`src/rtl/ball_pkg.sv`:
```
// ball_pkg: game-state codes, controller state enum and datapath widths
// shared by the ball round controller and its helpers.
package ball_pkg;
    localparam int CW = 12;
    localparam int VW = 8;
    localparam int PW = CW + 1;
    localparam int BOX_W = CW + 2;
    localparam int HIT_VX_LIM = 8;
    localparam logic [2:0] GS_START = 3'd0;
    localparam logic [2:0] GS_WAIT = 3'd1;
    localparam logic [2:0] GS_PLAY = 3'd2;
    localparam logic [2:0] GS_END = 3'd3;
    localparam logic [2:0] GS_IDLE = 3'd4;
    typedef enum logic [1:0] {ST_IDLE, ST_SERVE_HOLD, ST_FLIGHT, ST_LANDED} ctrl_state_t;
endpackage

```
`src/rtl/aabb_overlap.sv`:
```
// aabb_overlap: combinational test for two axis-aligned boxes sharing any interior area.
module aabb_overlap
    import ball_pkg::*;
#(
    parameter int A_W = 30,
    parameter int A_H = 30,
    parameter int B_W = 40,
    parameter int B_H = 40
) (
    input  logic signed [BOX_W-1:0] a_x,
    input  logic signed [BOX_W-1:0] a_y,
    input  logic signed [BOX_W-1:0] b_x,
    input  logic signed [BOX_W-1:0] b_y,
    output logic                    hit
);
    assign hit = (a_x < b_x + BOX_W'(B_W)) && (b_x < a_x + BOX_W'(A_W)) &&
                 (a_y < b_y + BOX_W'(B_H)) && (b_y < a_y + BOX_W'(A_H));
endmodule

```
`src/rtl/ball_round_ctrl.sv`:
```
// ball_round_ctrl: serve placement, tick-driven ball flight and landing report.
// Define BALL_SPIN_EN to drive frame_idx from horizontal motion; otherwise it is tied to 0.
module ball_round_ctrl
    import ball_pkg::*;
#(
    parameter int VBUF_W = 320,
    parameter int VBUF_H = 240,
    parameter int BALL_W = 30,
    parameter int FLOOR_Y = 220,
    parameter int NET_X = 156,
    parameter int NET_W = 8,
    parameter int NET_TOP = 150,
    parameter int PIKA_W = 40,
    parameter int TICK_DIV = 1000000,
    parameter int GRAVITY = 1,
    parameter int MAX_VY = 12,
    parameter int HIT_VY = 10,
    parameter int SMASH_VY = 4,
    parameter int SMASH_VX = -8,
    parameter int SERVE_Y = 40,
    parameter int PLAYER_SERVE_X = 240,
    parameter int NPC_SERVE_X = 50
) (
    input  logic          clk,
    input  logic          reset,
    input  logic [2:0]    game_state,
    input  logic          who_win,
    input  logic          smash,
    input  logic [CW-1:0] player_x,
    input  logic [CW-1:0] player_y,
    input  logic [CW-1:0] npc_x,
    input  logic [CW-1:0] npc_y,
    output logic [CW-1:0] ball_x,
    output logic [CW-1:0] ball_y,
    output logic          landed,
    output logic          land_side,
    output logic [2:0]    frame_idx
);
    localparam int CNT_W = $clog2(TICK_DIV + 1);
    localparam int FLOOR_LINE = FLOOR_Y < VBUF_H ? FLOOR_Y : VBUF_H;
    localparam logic signed [PW-1:0] X_MAX = PW'(VBUF_W - BALL_W);

    ctrl_state_t st;
    logic signed [VW-1:0] vx, vy, vy_g, vx_w, vy_c, vx_n, vx_t, vy_t, hvx;
    logic signed [PW-1:0] cur_x, nx_r, ny_r, nx_w, ny_c, nx_n;
    logic signed [BOX_W-1:0] dcx, dsh;
    logic [CNT_W-1:0] cnt;
    logic tick, serve, net_hit, pl_hit, npc_hit, pika, floor_hit, side;

    assign tick = cnt == CNT_W'(TICK_DIV - 1);
    assign serve = game_state == GS_START || game_state == GS_WAIT;
    assign cur_x = $signed({1'b0, ball_x});

    // Gravity, integration, then wall and ceiling reflection.
    always_comb begin
        vy_g = vy >= VW'(MAX_VY - GRAVITY) ? VW'(MAX_VY) : vy + VW'(GRAVITY);
        nx_r = cur_x + $signed({{(PW-VW){vx[VW-1]}}, vx});
        ny_r = $signed({1'b0, ball_y}) + $signed({{(PW-VW){vy_g[VW-1]}}, vy_g});
        nx_w = nx_r < 0 ? '0 : (nx_r > X_MAX ? X_MAX : nx_r);
        vx_w = (nx_r < 0 || nx_r > X_MAX) ? -vx : vx;
        ny_c = ny_r < 0 ? '0 : ny_r;
        vy_c = ny_r < 0 ? -vy_g : vy_g;
    end

    aabb_overlap #(.A_W(BALL_W), .A_H(BALL_W), .B_W(NET_W), .B_H(FLOOR_Y - NET_TOP)) u_net (
        .a_x(BOX_W'(nx_w)), .a_y(BOX_W'(ny_c)),
        .b_x(BOX_W'(NET_X)), .b_y(BOX_W'(NET_TOP)), .hit(net_hit)
    );
    aabb_overlap #(.A_W(BALL_W), .A_H(BALL_W), .B_W(PIKA_W), .B_H(PIKA_W)) u_player (
        .a_x(BOX_W'(nx_n)), .a_y(BOX_W'(ny_c)),
        .b_x($signed({2'b00, player_x})), .b_y($signed({2'b00, player_y})), .hit(pl_hit)
    );
    aabb_overlap #(.A_W(BALL_W), .A_H(BALL_W), .B_W(PIKA_W), .B_H(PIKA_W)) u_npc (
        .a_x(BOX_W'(nx_n)), .a_y(BOX_W'(ny_c)),
        .b_x($signed({2'b00, npc_x})), .b_y($signed({2'b00, npc_y})), .hit(npc_hit)
    );

    // Net bounce, pikachu hit (player wins a tie) and floor contact.
    always_comb begin
        nx_n = net_hit ? cur_x : nx_w;
        vx_n = net_hit ? -vx_w : vx_w;
        pika = vy_c > 0 && (pl_hit || npc_hit);
        dcx = BOX_W'(nx_n) + BOX_W'(BALL_W / 2)
            - ($signed({2'b00, pl_hit ? player_x : npc_x}) + BOX_W'(PIKA_W / 2));
        dsh = dcx >>> 2;
        hvx = dsh > BOX_W'(HIT_VX_LIM) ? VW'(HIT_VX_LIM)
            : (dsh < -BOX_W'(HIT_VX_LIM) ? -VW'(HIT_VX_LIM) : $signed(dsh[VW-1:0]));
        vx_t = !pika ? vx_n : (pl_hit && smash ? VW'(SMASH_VX) : hvx);
        vy_t = !pika ? vy_c : (pl_hit && smash ? -VW'(SMASH_VY) : -VW'(HIT_VY));
        floor_hit = ny_c + PW'(BALL_W) >= PW'(FLOOR_LINE);
        side = BOX_W'(nx_n) + BOX_W'(BALL_W / 2) >= BOX_W'(NET_X + NET_W / 2);
    end

    always_ff @(posedge clk or posedge reset) begin
        if (reset) begin
            st <= ST_IDLE;
            ball_x <= CW'((VBUF_W - BALL_W) / 2);
            ball_y <= CW'(SERVE_Y);
            vx <= '0;
            vy <= '0;
            cnt <= '0;
            landed <= 1'b0;
            land_side <= 1'b0;
        end else begin
            landed <= 1'b0;
            if (serve) begin
                st <= ST_SERVE_HOLD;
                ball_x <= who_win ? CW'(NPC_SERVE_X) : CW'(PLAYER_SERVE_X);
                ball_y <= CW'(SERVE_Y);
                vx <= '0;
                vy <= '0;
                cnt <= '0;
            end else if (game_state == GS_PLAY) begin
                if (st == ST_SERVE_HOLD) begin
                    st <= ST_FLIGHT;
                    cnt <= '0;
                end else if (st == ST_FLIGHT) begin
                    cnt <= tick ? '0 : cnt + CNT_W'(1);
                    if (tick) begin
                        ball_x <= nx_n[CW-1:0];
                        ball_y <= floor_hit ? CW'(FLOOR_LINE - BALL_W) : ny_c[CW-1:0];
                        vx <= vx_t;
                        vy <= vy_t;
                        if (floor_hit) begin
                            st <= ST_LANDED;
                            landed <= 1'b1;
                            land_side <= side;
                        end
                    end
                end
            end else begin
                st <= ST_IDLE;
                cnt <= '0;
            end
        end
    end

`ifdef BALL_SPIN_EN
    always_ff @(posedge clk or posedge reset) begin
        if (reset || serve)
            frame_idx <= 3'd0;
        else if (game_state == GS_PLAY && st == ST_FLIGHT && tick)
            frame_idx <= frame_idx + (vx > 0 ? 3'd1 : (vx < 0 ? 3'd7 : 3'd0));
    end
`else
    assign frame_idx = 3'd0;
`endif
endmodule

```
`config.mk`:
```
export PLATFORM = ihp-sg13g2
export DESIGN_NAME = ball_round_ctrl
export DESIGN_NICKNAME = d
export VERILOG_FILES = /design/src/rtl/ball_pkg.sv /design/src/rtl/aabb_overlap.sv /design/src/rtl/ball_round_ctrl.sv
export SDC_FILE = /design/constraint.sdc
export NUM_CORES = 1
export LEC_CHECK = 0
export BUFFER_PORTS_ARGS = -buffer_cell sg13g2_buf_2
export CAP_MARGIN = 20
export CORE_MARGIN = 25
export CORE_UTILIZATION = 35
export DETAILED_ROUTE_END_ITERATION = 12
export SLEW_MARGIN = 40
export SYNTH_ARGS = -nofsm -noshare
export SYNTH_HDL_FRONTEND = slang
export SYNTH_HIERARCHICAL = 1
export SYNTH_SLANG_ARGS = --single-unit
export TNS_END_PERCENT = 20
```
`constraint.sdc`:
```
create_clock -name clk -period 10.39 [get_ports clk]
set_input_delay 2.078 -clock clk [delete_from_list [all_inputs] [get_ports clk]]
set_output_delay 2.078 -clock clk [all_outputs]
set_load 0.05 [all_outputs]
```
Word level (Yosys, flattened, before mapping)
Index checks and enable logic that the tools add are counted.
{ "classes": {"shift": 0, "n_bitwise": 2, "n_reduce_logical": 21, "muxes": 54, "n_div": 0, "order_cmp": 21, "add_sub_neg": 18, "n_mul": 0, "eq_ne": 9} }
{ "ops": {"columns": ["operator", "count"], "rows": [
  ["8-bit two-way mux", 20],
  ["12-bit two-way mux", 12],
  ["13-bit by 14-bit less-than comparator with 1-bit output", 8],
  ["20-bit two-way mux", 5],
  ["12-bit by 6-bit adder with 13-bit output (second input constant)", 4],
  ["13-bit two-way mux", 4],
  ["13-bit by 6-bit adder with 14-bit output (second input constant)", 3],
  ["9-bit by 14-bit less-than comparator with 1-bit output (first input constant)", 2],
  ["13-bit by 8-bit adder with 13-bit output", 2],
  ["13-bit by 1-bit less-than comparator with 1-bit output (second input constant)", 2],
  ["13-bit by 9-bit less-than comparator with 1-bit output (second input constant)", 2],
  ["8-bit negator", 3],
  ["20-bit by 1-bit adder with 20-bit output (second input constant)", 1],
  ["20-bit equality test (second input constant)", 1],
  ["13-bit by 5-bit adder with 14-bit output (second input constant)", 1],
  ["14-bit by 9-bit greater-or-equal comparator with 1-bit output (second input constant)", 1],
  ["14-bit subtractor", 1],
  ["12-bit by 5-bit adder with 13-bit output (second input constant)", 1],
  ["13-bit by 6-bit adder with 13-bit output (second input constant)", 1],
  ["13-bit by 9-bit greater-or-equal comparator with 1-bit output (second input constant)", 1],
  ["13-bit by 10-bit greater-than comparator with 1-bit output (second input constant)", 1],
  ["12-bit by 5-bit greater-than comparator with 1-bit output (second input constant)", 1],
  ["12-bit by 4-bit less-than comparator with 1-bit output (second input constant)", 1],
  ["2-bit two-way mux", 6],
  ["20 further kinds", 41]
]} }
{ "word_totals": {"romBits": 0, "input_bits": 55, "out_inout_bits": 29, "latchBits": 0, "mem_bits_rw": 0, "word_cells": 133, "ff_bits": 64, "memories": 0} }

Depth between registers and ports, before layout
{ "depth": {"word_depth": 28, "depth_mapped": 76, "depth_no_buf": 61} }

Cells and area by module
Netlist, hierarchy kept.
{ "by_module_without_submodules": {"columns": ["mod", "instances", "area_per_inst_um2", "cells_per_inst"], "rows": [
  ["ball_round_ctrl", 1, 12236.9, 1017],
  ["aabb_overlap (u_npc ...)", 2, 4130.9, 424],
  ["aabb_overlap (u_net)", 1, 4136.4, 425]
]} }

Least setup slack after synthesis
No wires, ideal clock.
{ "synth_path": {"kind": "register to register", "start": "register ball_y[0]", "end": "register vx[2]", "n_path_buf": 13, "slack_ns": 2.064, "arrival_time_ns": 8.204, "stages_incl_launch_ff": 72, "setup_ns": 0.122, "path_cell_list": "dfrbpq_1 inv_1 a221oi_1 o21ai_1 a21oi_1 nor3_1 o21ai_1 o21ai_1 a21oi_1 a21oi_1 buf_1 nor2_1 o21ai_1 a21oi_1 nand3_1 inv_1 buf_2 or4_1 [... 36 more ...] and2_1 buf_1 and2_1 and2_1 buf_1 nand2_1 xor2_1 mux2_1 buf_1 nand2b_1 mux2_1 mux2_1 a21oi_1 inv_1 mux2_1 nor4_1 a221oi_1 nor2_1"} }
{ "synth_via": {"elab_chain_len": 25, "elab_cells_between_ends": 45} }
{ "synth_lines": {"columns": ["element", "line", "source"], "rows": [
  ["start: declaration", "ball_round_ctrl.sv:34", "output logic [CW-1:0] ball_y,"],
  ["start signal: assignment", "ball_round_ctrl.sv:98", "ball_y <= CW'(SERVE_Y);"],
  ["start signal: assignment", "ball_round_ctrl.sv:109", "ball_y <= CW'(SERVE_Y);"],
  ["start signal: assignment", "ball_round_ctrl.sv:121", "ball_y <= floor_hit ? CW'(FLOOR_LINE - BALL_W) : ny_c[CW-1:0];"],
  ["13-bit by 8-bit adder with 13-bit output *", "ball_round_ctrl.sv:58", "ny_r = $signed({1'b0, ball_y}) + $signed({{(PW-VW){vy_g[VW-1]}}, vy_g});"],
  ["13-bit by 1-bit less-than comparator with 1-bit output", "ball_round_ctrl.sv:61", "ny_c = ny_r < 0 ? '0 : ny_r;"],
  ["13-bit two-way mux *", "ball_round_ctrl.sv:61", null],
  ["net ny_c[3]", "ball_round_ctrl.sv:45", "logic signed [PW-1:0] cur_x, nx_r, ny_r, nx_w, ny_c, nx_n;"],
  ["13-bit by 6-bit adder with 14-bit output / 13-bit by 9-bit less-than comparator with 1-bit output (equally long branches)", "aabb_overlap.sv:17", "(a_y < b_y + BOX_W'(B_H)) && (b_y < a_y + BOX_W'(A_H));"],
  ["9-bit by 14-bit less-than comparator with 1-bit output / 1-bit logical AND (equally long branches)", "aabb_overlap.sv:17, aabb_overlap.sv:16", null],
  ["1-bit logical AND *", "aabb_overlap.sv:17", null],
  ["net net_hit", "ball_round_ctrl.sv:48", "logic tick, serve, net_hit, pl_hit, npc_hit, pika, floor_hit, side;"],
  ["[... 1 more ...]", null, null],
  ["net nx_n[4]", "ball_round_ctrl.sv:45", null],
  ["[... 5 more ...]", null, null],
  ["net pl_hit", "ball_round_ctrl.sv:48", null],
  ["[... 5 more ...]", null, null],
  ["8-bit two-way mux", "ball_round_ctrl.sv:86", "hvx = dsh > BOX_W'(HIT_VX_LIM) ? VW'(HIT_VX_LIM)"],
  ["8-bit two-way mux", "ball_round_ctrl.sv:88", "vx_t = !pika ? vx_n : (pl_hit && smash ? VW'(SMASH_VX) : hvx);"],
  ["8-bit two-way mux *", "ball_round_ctrl.sv:88", null],
  ["8-bit two-way mux *", "ball_round_ctrl.sv:119", "if (tick) begin"],
  ["8-bit two-way mux *", "ball_round_ctrl.sv:117", "end else if (st == ST_FLIGHT) begin"],
  ["8-bit two-way mux *", "ball_round_ctrl.sv:114", "if (st == ST_SERVE_HOLD) begin"],
  ["8-bit two-way mux *", "ball_round_ctrl.sv:113", "end else if (game_state == GS_PLAY) begin"],
  ["8-bit two-way mux *", "ball_round_ctrl.sv:106", "if (serve) begin"],
  ["end signal: assignment", "ball_round_ctrl.sv:122", "vx <= vx_t;"],
  ["end: declaration", "ball_round_ctrl.sv:44", "logic signed [VW-1:0] vx, vy, vy_g, vx_w, vy_c, vx_n, vx_t, vy_t, hvx;"]
]} }
Mark *: on every way through the listed nets, which the timed path passes. The rest lies on a longest branch. The select of a mux whose other input is x is not followed.
A chain may end at the register's enable or synchronous reset.

Worst setup path after layout
{ "layout_path": {"start": "register vy[1]", "end": "register vx[2]"} }
{ "layout_via": {"elab_chain_len": 27, "elab_cells_between_ends": 49} }
{ "layout_lines": {"columns": ["element", "line", "source"], "rows": [
  ["start: declaration", "ball_round_ctrl.sv:44", null],
  ["start signal: assignment", "ball_round_ctrl.sv:123", "vy <= vy_t;"],
  ["8-bit by 2-bit adder with 8-bit output / 8-bit by 5-bit greater-or-equal comparator with 1-bit output (equally long branches)", "ball_round_ctrl.sv:56", "vy_g = vy >= VW'(MAX_VY - GRAVITY) ? VW'(MAX_VY) : vy + VW'(GRAVITY);"],
  ["8-bit two-way mux *", "ball_round_ctrl.sv:56", null],
  ["13-bit by 8-bit adder with 13-bit output *", "ball_round_ctrl.sv:58", null],
  ["13-bit by 1-bit less-than comparator with 1-bit output", "ball_round_ctrl.sv:61", null],
  ["13-bit two-way mux *", "ball_round_ctrl.sv:61", null],
  ["net ny_c[6]", "ball_round_ctrl.sv:45", null],
  ["13-bit by 6-bit adder with 14-bit output / 13-bit by 9-bit less-than comparator with 1-bit output (equally long branches)", "aabb_overlap.sv:17", null],
  ["9-bit by 14-bit less-than comparator with 1-bit output / 1-bit logical AND (equally long branches)", "aabb_overlap.sv:17, aabb_overlap.sv:16", null],
  ["[... 1 more ...]", null, null],
  ["net net_hit", "ball_round_ctrl.sv:48", null],
  ["[... 6 more ...]", null, null],
  ["net pl_hit", "ball_round_ctrl.sv:48", null],
  ["[... 5 more ...]", null, null],
  ["8-bit two-way mux", "ball_round_ctrl.sv:86", null],
  ["8-bit two-way mux", "ball_round_ctrl.sv:88", null],
  ["8-bit two-way mux *", "ball_round_ctrl.sv:88", null],
  ["8-bit two-way mux *", "ball_round_ctrl.sv:119", null],
  ["8-bit two-way mux *", "ball_round_ctrl.sv:117", null],
  ["8-bit two-way mux *", "ball_round_ctrl.sv:114", null],
  ["8-bit two-way mux *", "ball_round_ctrl.sv:113", null],
  ["8-bit two-way mux *", "ball_round_ctrl.sv:106", null]
]} }
Marked as above.

==> results_dict.tcl <==
set metrics [dict create \
    core_um2 68980 \
    wl_per_cell_um 24.22 \
    synth_ff_type "dfrbpq_1" \
    whs_ns 0.2917 \
    grtUsagemetal4_pct 0.1766 \
    drv_slew 0 \
    critPathMaxFanout 8 \
    vias_per_cell 6.549 \
    cts-hold-fix-buffers 0 \
    switching_share_pct 27.20 \
    root_buffer "buf_8" \
    min_period_over_period_pct 91.74 \
    worstSkewPairLatency_ns 0.30 \
    min_from "ball_x[9]" \
    grt_use_metal3_pct 12.36 \
    cp-end-kind "register" \
    die_y_um 315.3 \
    internal_power_w 0.0006357 \
    critPathRequiredTime_ns 10.56 \
    status "finished with violations" \
    io_pins 84 \
    critical-path-slowest-cell "a21o_1" \
    start_util_pct 35.72 \
    path_buf_inv 7 \
    yosysMostFrequentCell "o21ai_1" \
    yosysWarnings 6 \
    slowest_delay_ns 0.30 \
    taps 0 \
    grt_pass1_vias 15230 \
    grt_max_degree 17 \
    dp_slack_ns 0.5479 \
    drtAntennaViolNets 0 \
    synth.largest_area_cell "dfrbpq_1" \
    grt_pass1_wl_um 93900 \
    die_w_um 315.3 \
    first_pass_iters 5 \
    tritoncts "built" \
    powerDensity_nw_per_um2 33.62 \
    gp_congestion 0.5154 \
    crit_cells 63 \
    cts_buffer_depth 2 \
    synthTopCellsByCount "o21ai_1 (245), nor2_1 (213), nand2_1 (210), a21oi_1 (162), inv_1 (150)" \
    finalCriticalPeriod_ns 9.532 \
    cts_buffers 17 \
    net-switching-power_w 0.0002386 \
    synth_top_area_share_pct 12.13 \
    cp_top_family "simple AND/OR/NAND/NOR gates" \
    combPwrFrac_pct 26.3 \
    min_path_type "register to register" \
    min_to "ball_x[9]" \
    netlist-cell-type-count 45 \
    relSlewSlack_pct 78.15 \
    p_seq_share_pct 36.5 \
    die_area_um2 99420 \
    violations "max-fanout violations" \
    synth_seq_cells 61 \
    r2r_slack_ns 0.86 \
    cellLeakagePower_nw 2750 \
    cts_sinks 61 \
    startpoint_type "register" \
    setup_ws_ns 0.8580 \
    num-fill-cells 4656 \
    syn_inst 2290 \
    syn_area_per_cell_um2 10.76 \
    grt.busiest_layer "Metal2" \
    arrival_ns 9.70 \
    r2r-start "vy[1]" \
    clk_pin_slew_ns 0.03 \
    rr_endpoint "vx[2]" \
    nets 2500 \
    dpl.hpwl_um 48930 \
    ir_worst_vdd_v 0.001014 \
    overflow 0 \
    clockPowerShare_pct 37.3 \
    io_buffers 80 \
    dr_total_vias 16020 \
    drc 0 \
    finClkSkew_ns 0.005006 \
    hold_violations 0 \
    grt.total_usage_pct 7.632 \
    setup_viol 0 \
    hold_depth 1 \
    antenna_found_initial 0 \
    wl_um 59240 \
    p_total_w 0.0008771 \
    worst_slew_pin_slew_ns 0.5478 \
    synth.area.top_cells "dfrbpq_1 (12%), o21ai_1 (9.0%), xnor2_1 (6.4%)" \
    htreeDepth 4 \
    max_freq_mhz 104.9 \
    syn-cell-area_um2 24640 \
    ys_seq_area_share_pct 12.13 \
    rr_worst_depth 63 \
    first_iter_violations 1160 \
    syn_to_final_growth_pct 5.884 \
    drive_above_1_share_pct 6.582 \
    diodes 0 \
    drv_fanout 1 \
    row_count 69 \
    critPathMostFrequentCell "o21ai_1" \
    use_metal2_pct 18.62 \
    critical_path_class "register to register" \
    max_cap_violations 0 \
]
[metrics by stage]
step | TNS [ns] | util (%) | cells | cell area (um2)
final | 0 | 37.82 | 2446 | 26090
after floorplan | 0 | - | 2427 | 25630
after detailed placement | 0 | 36.55 | 2417 | 25210
after CTS | 0 | 37.66 | 2437 | 25980
after global placement | 0 | 36.55 | 2417 | 25210
after global routing | -0.04154 | 37.82 | 2446 | 26090
[how the worst max path moves through the flow]
stage	to	slack, ns	start
6_report	vx[2]	0.86	vy[1]
5_1_grt	vx[2]	-0.04	vy[1]
4_1_cts	vx[2]	0.49	vy[1]
3_5_place_dp	vx[2]	0.55	vy[1]
3_3_place_gp	vx[2]	0.86	vy[1]
2_1_floorplan	vx[2]	2.06	ball_y[0]
[layer usage]
layer | wire (um) | part of all wire [%] | vias to the layer above
Metal1 | - | - | 8142
Metal2 | 29840 | 50 | 7273
Metal3 | 26470 | 45 | 595
Metal4 | 2892 | 4.9 | 9
Metal5 | 32 | 0.054 | -
[cell type report]
cell class	instances	area (um2)	share of cell area, %
multi-input cells	1835	18600	71.30
clock inverters	3	16.33	0.06260
clock buffers	17	749.3	2.872
flip-flops and latches	61	2988	11.46
tie cells	139	1009	3.867
repair buffers	238	1883	7.219
inverters	153	840.1	3.220
[cells by family after synthesis]
logic type             synth area share [%]
buffers and inverters                 12.44
multiplexers                          2.430
other                               0.05892
AO/OA/AOI/OAI                         26.19
flip-flops                            12.13
XOR/XNOR                              8.602
AND/OR/NAND/NOR                       38.15
[power by group through the flow]
| stage | Clock [W] | Sequential (W) | Combinational [W] |
|---|---|---|---|
| detailed placement | 0 | 0.000323 | 0.000218 |
| finish | 0.000327 | 0.000320 | 0.000230 |
| global placement | 0 | 0.000323 | 0.000214 |
| floorplan | 0 | 0.000324 | 0.000180 |
| global route | 0.000338 | 0.000320 | 0.000255 |
| CTS | 0.000329 | 0.000320 | 0.000219 |
[flip-flops by register name (all words and copies together) (netlist names)]
name and count:
cnt 20, ball_y 9, landed 1, vy 8, ball_x 12, land_side 1
st 2, vx 8
[timing repair]
action | CTS | global route
setup buffers | 0 | 9
resized for setup | 0 | 11
endpoints found under the setup margin | 0 | 8
[placed cells by master, fill, tap and decap left out, drive strengths merged, types with 61 or more instances in the layout]
| master | netlist | routed |
|---|---|---|
| a21oi | 171 | 171 |
| a221oi | 83 | 83 |
| a22oi | 69 | 69 |
| and2 | 66 | 66 |
| buf | 239 | 255 |
| dfrbpq | 61 | 61 |
| inv | 153 | 156 |
| nand2 | 211 | 211 |
| nand2b | 102 | 102 |
| nand3 | 78 | 78 |
| nor2 | 218 | 218 |
| nor3 | 85 | 85 |
| nor4 | 61 | 61 |
| o21ai | 245 | 245 |
| tielo | 1 | 124 |
| xnor2 | 108 | 108 |
No activity file was read; power rests on OpenSTA's default activity.
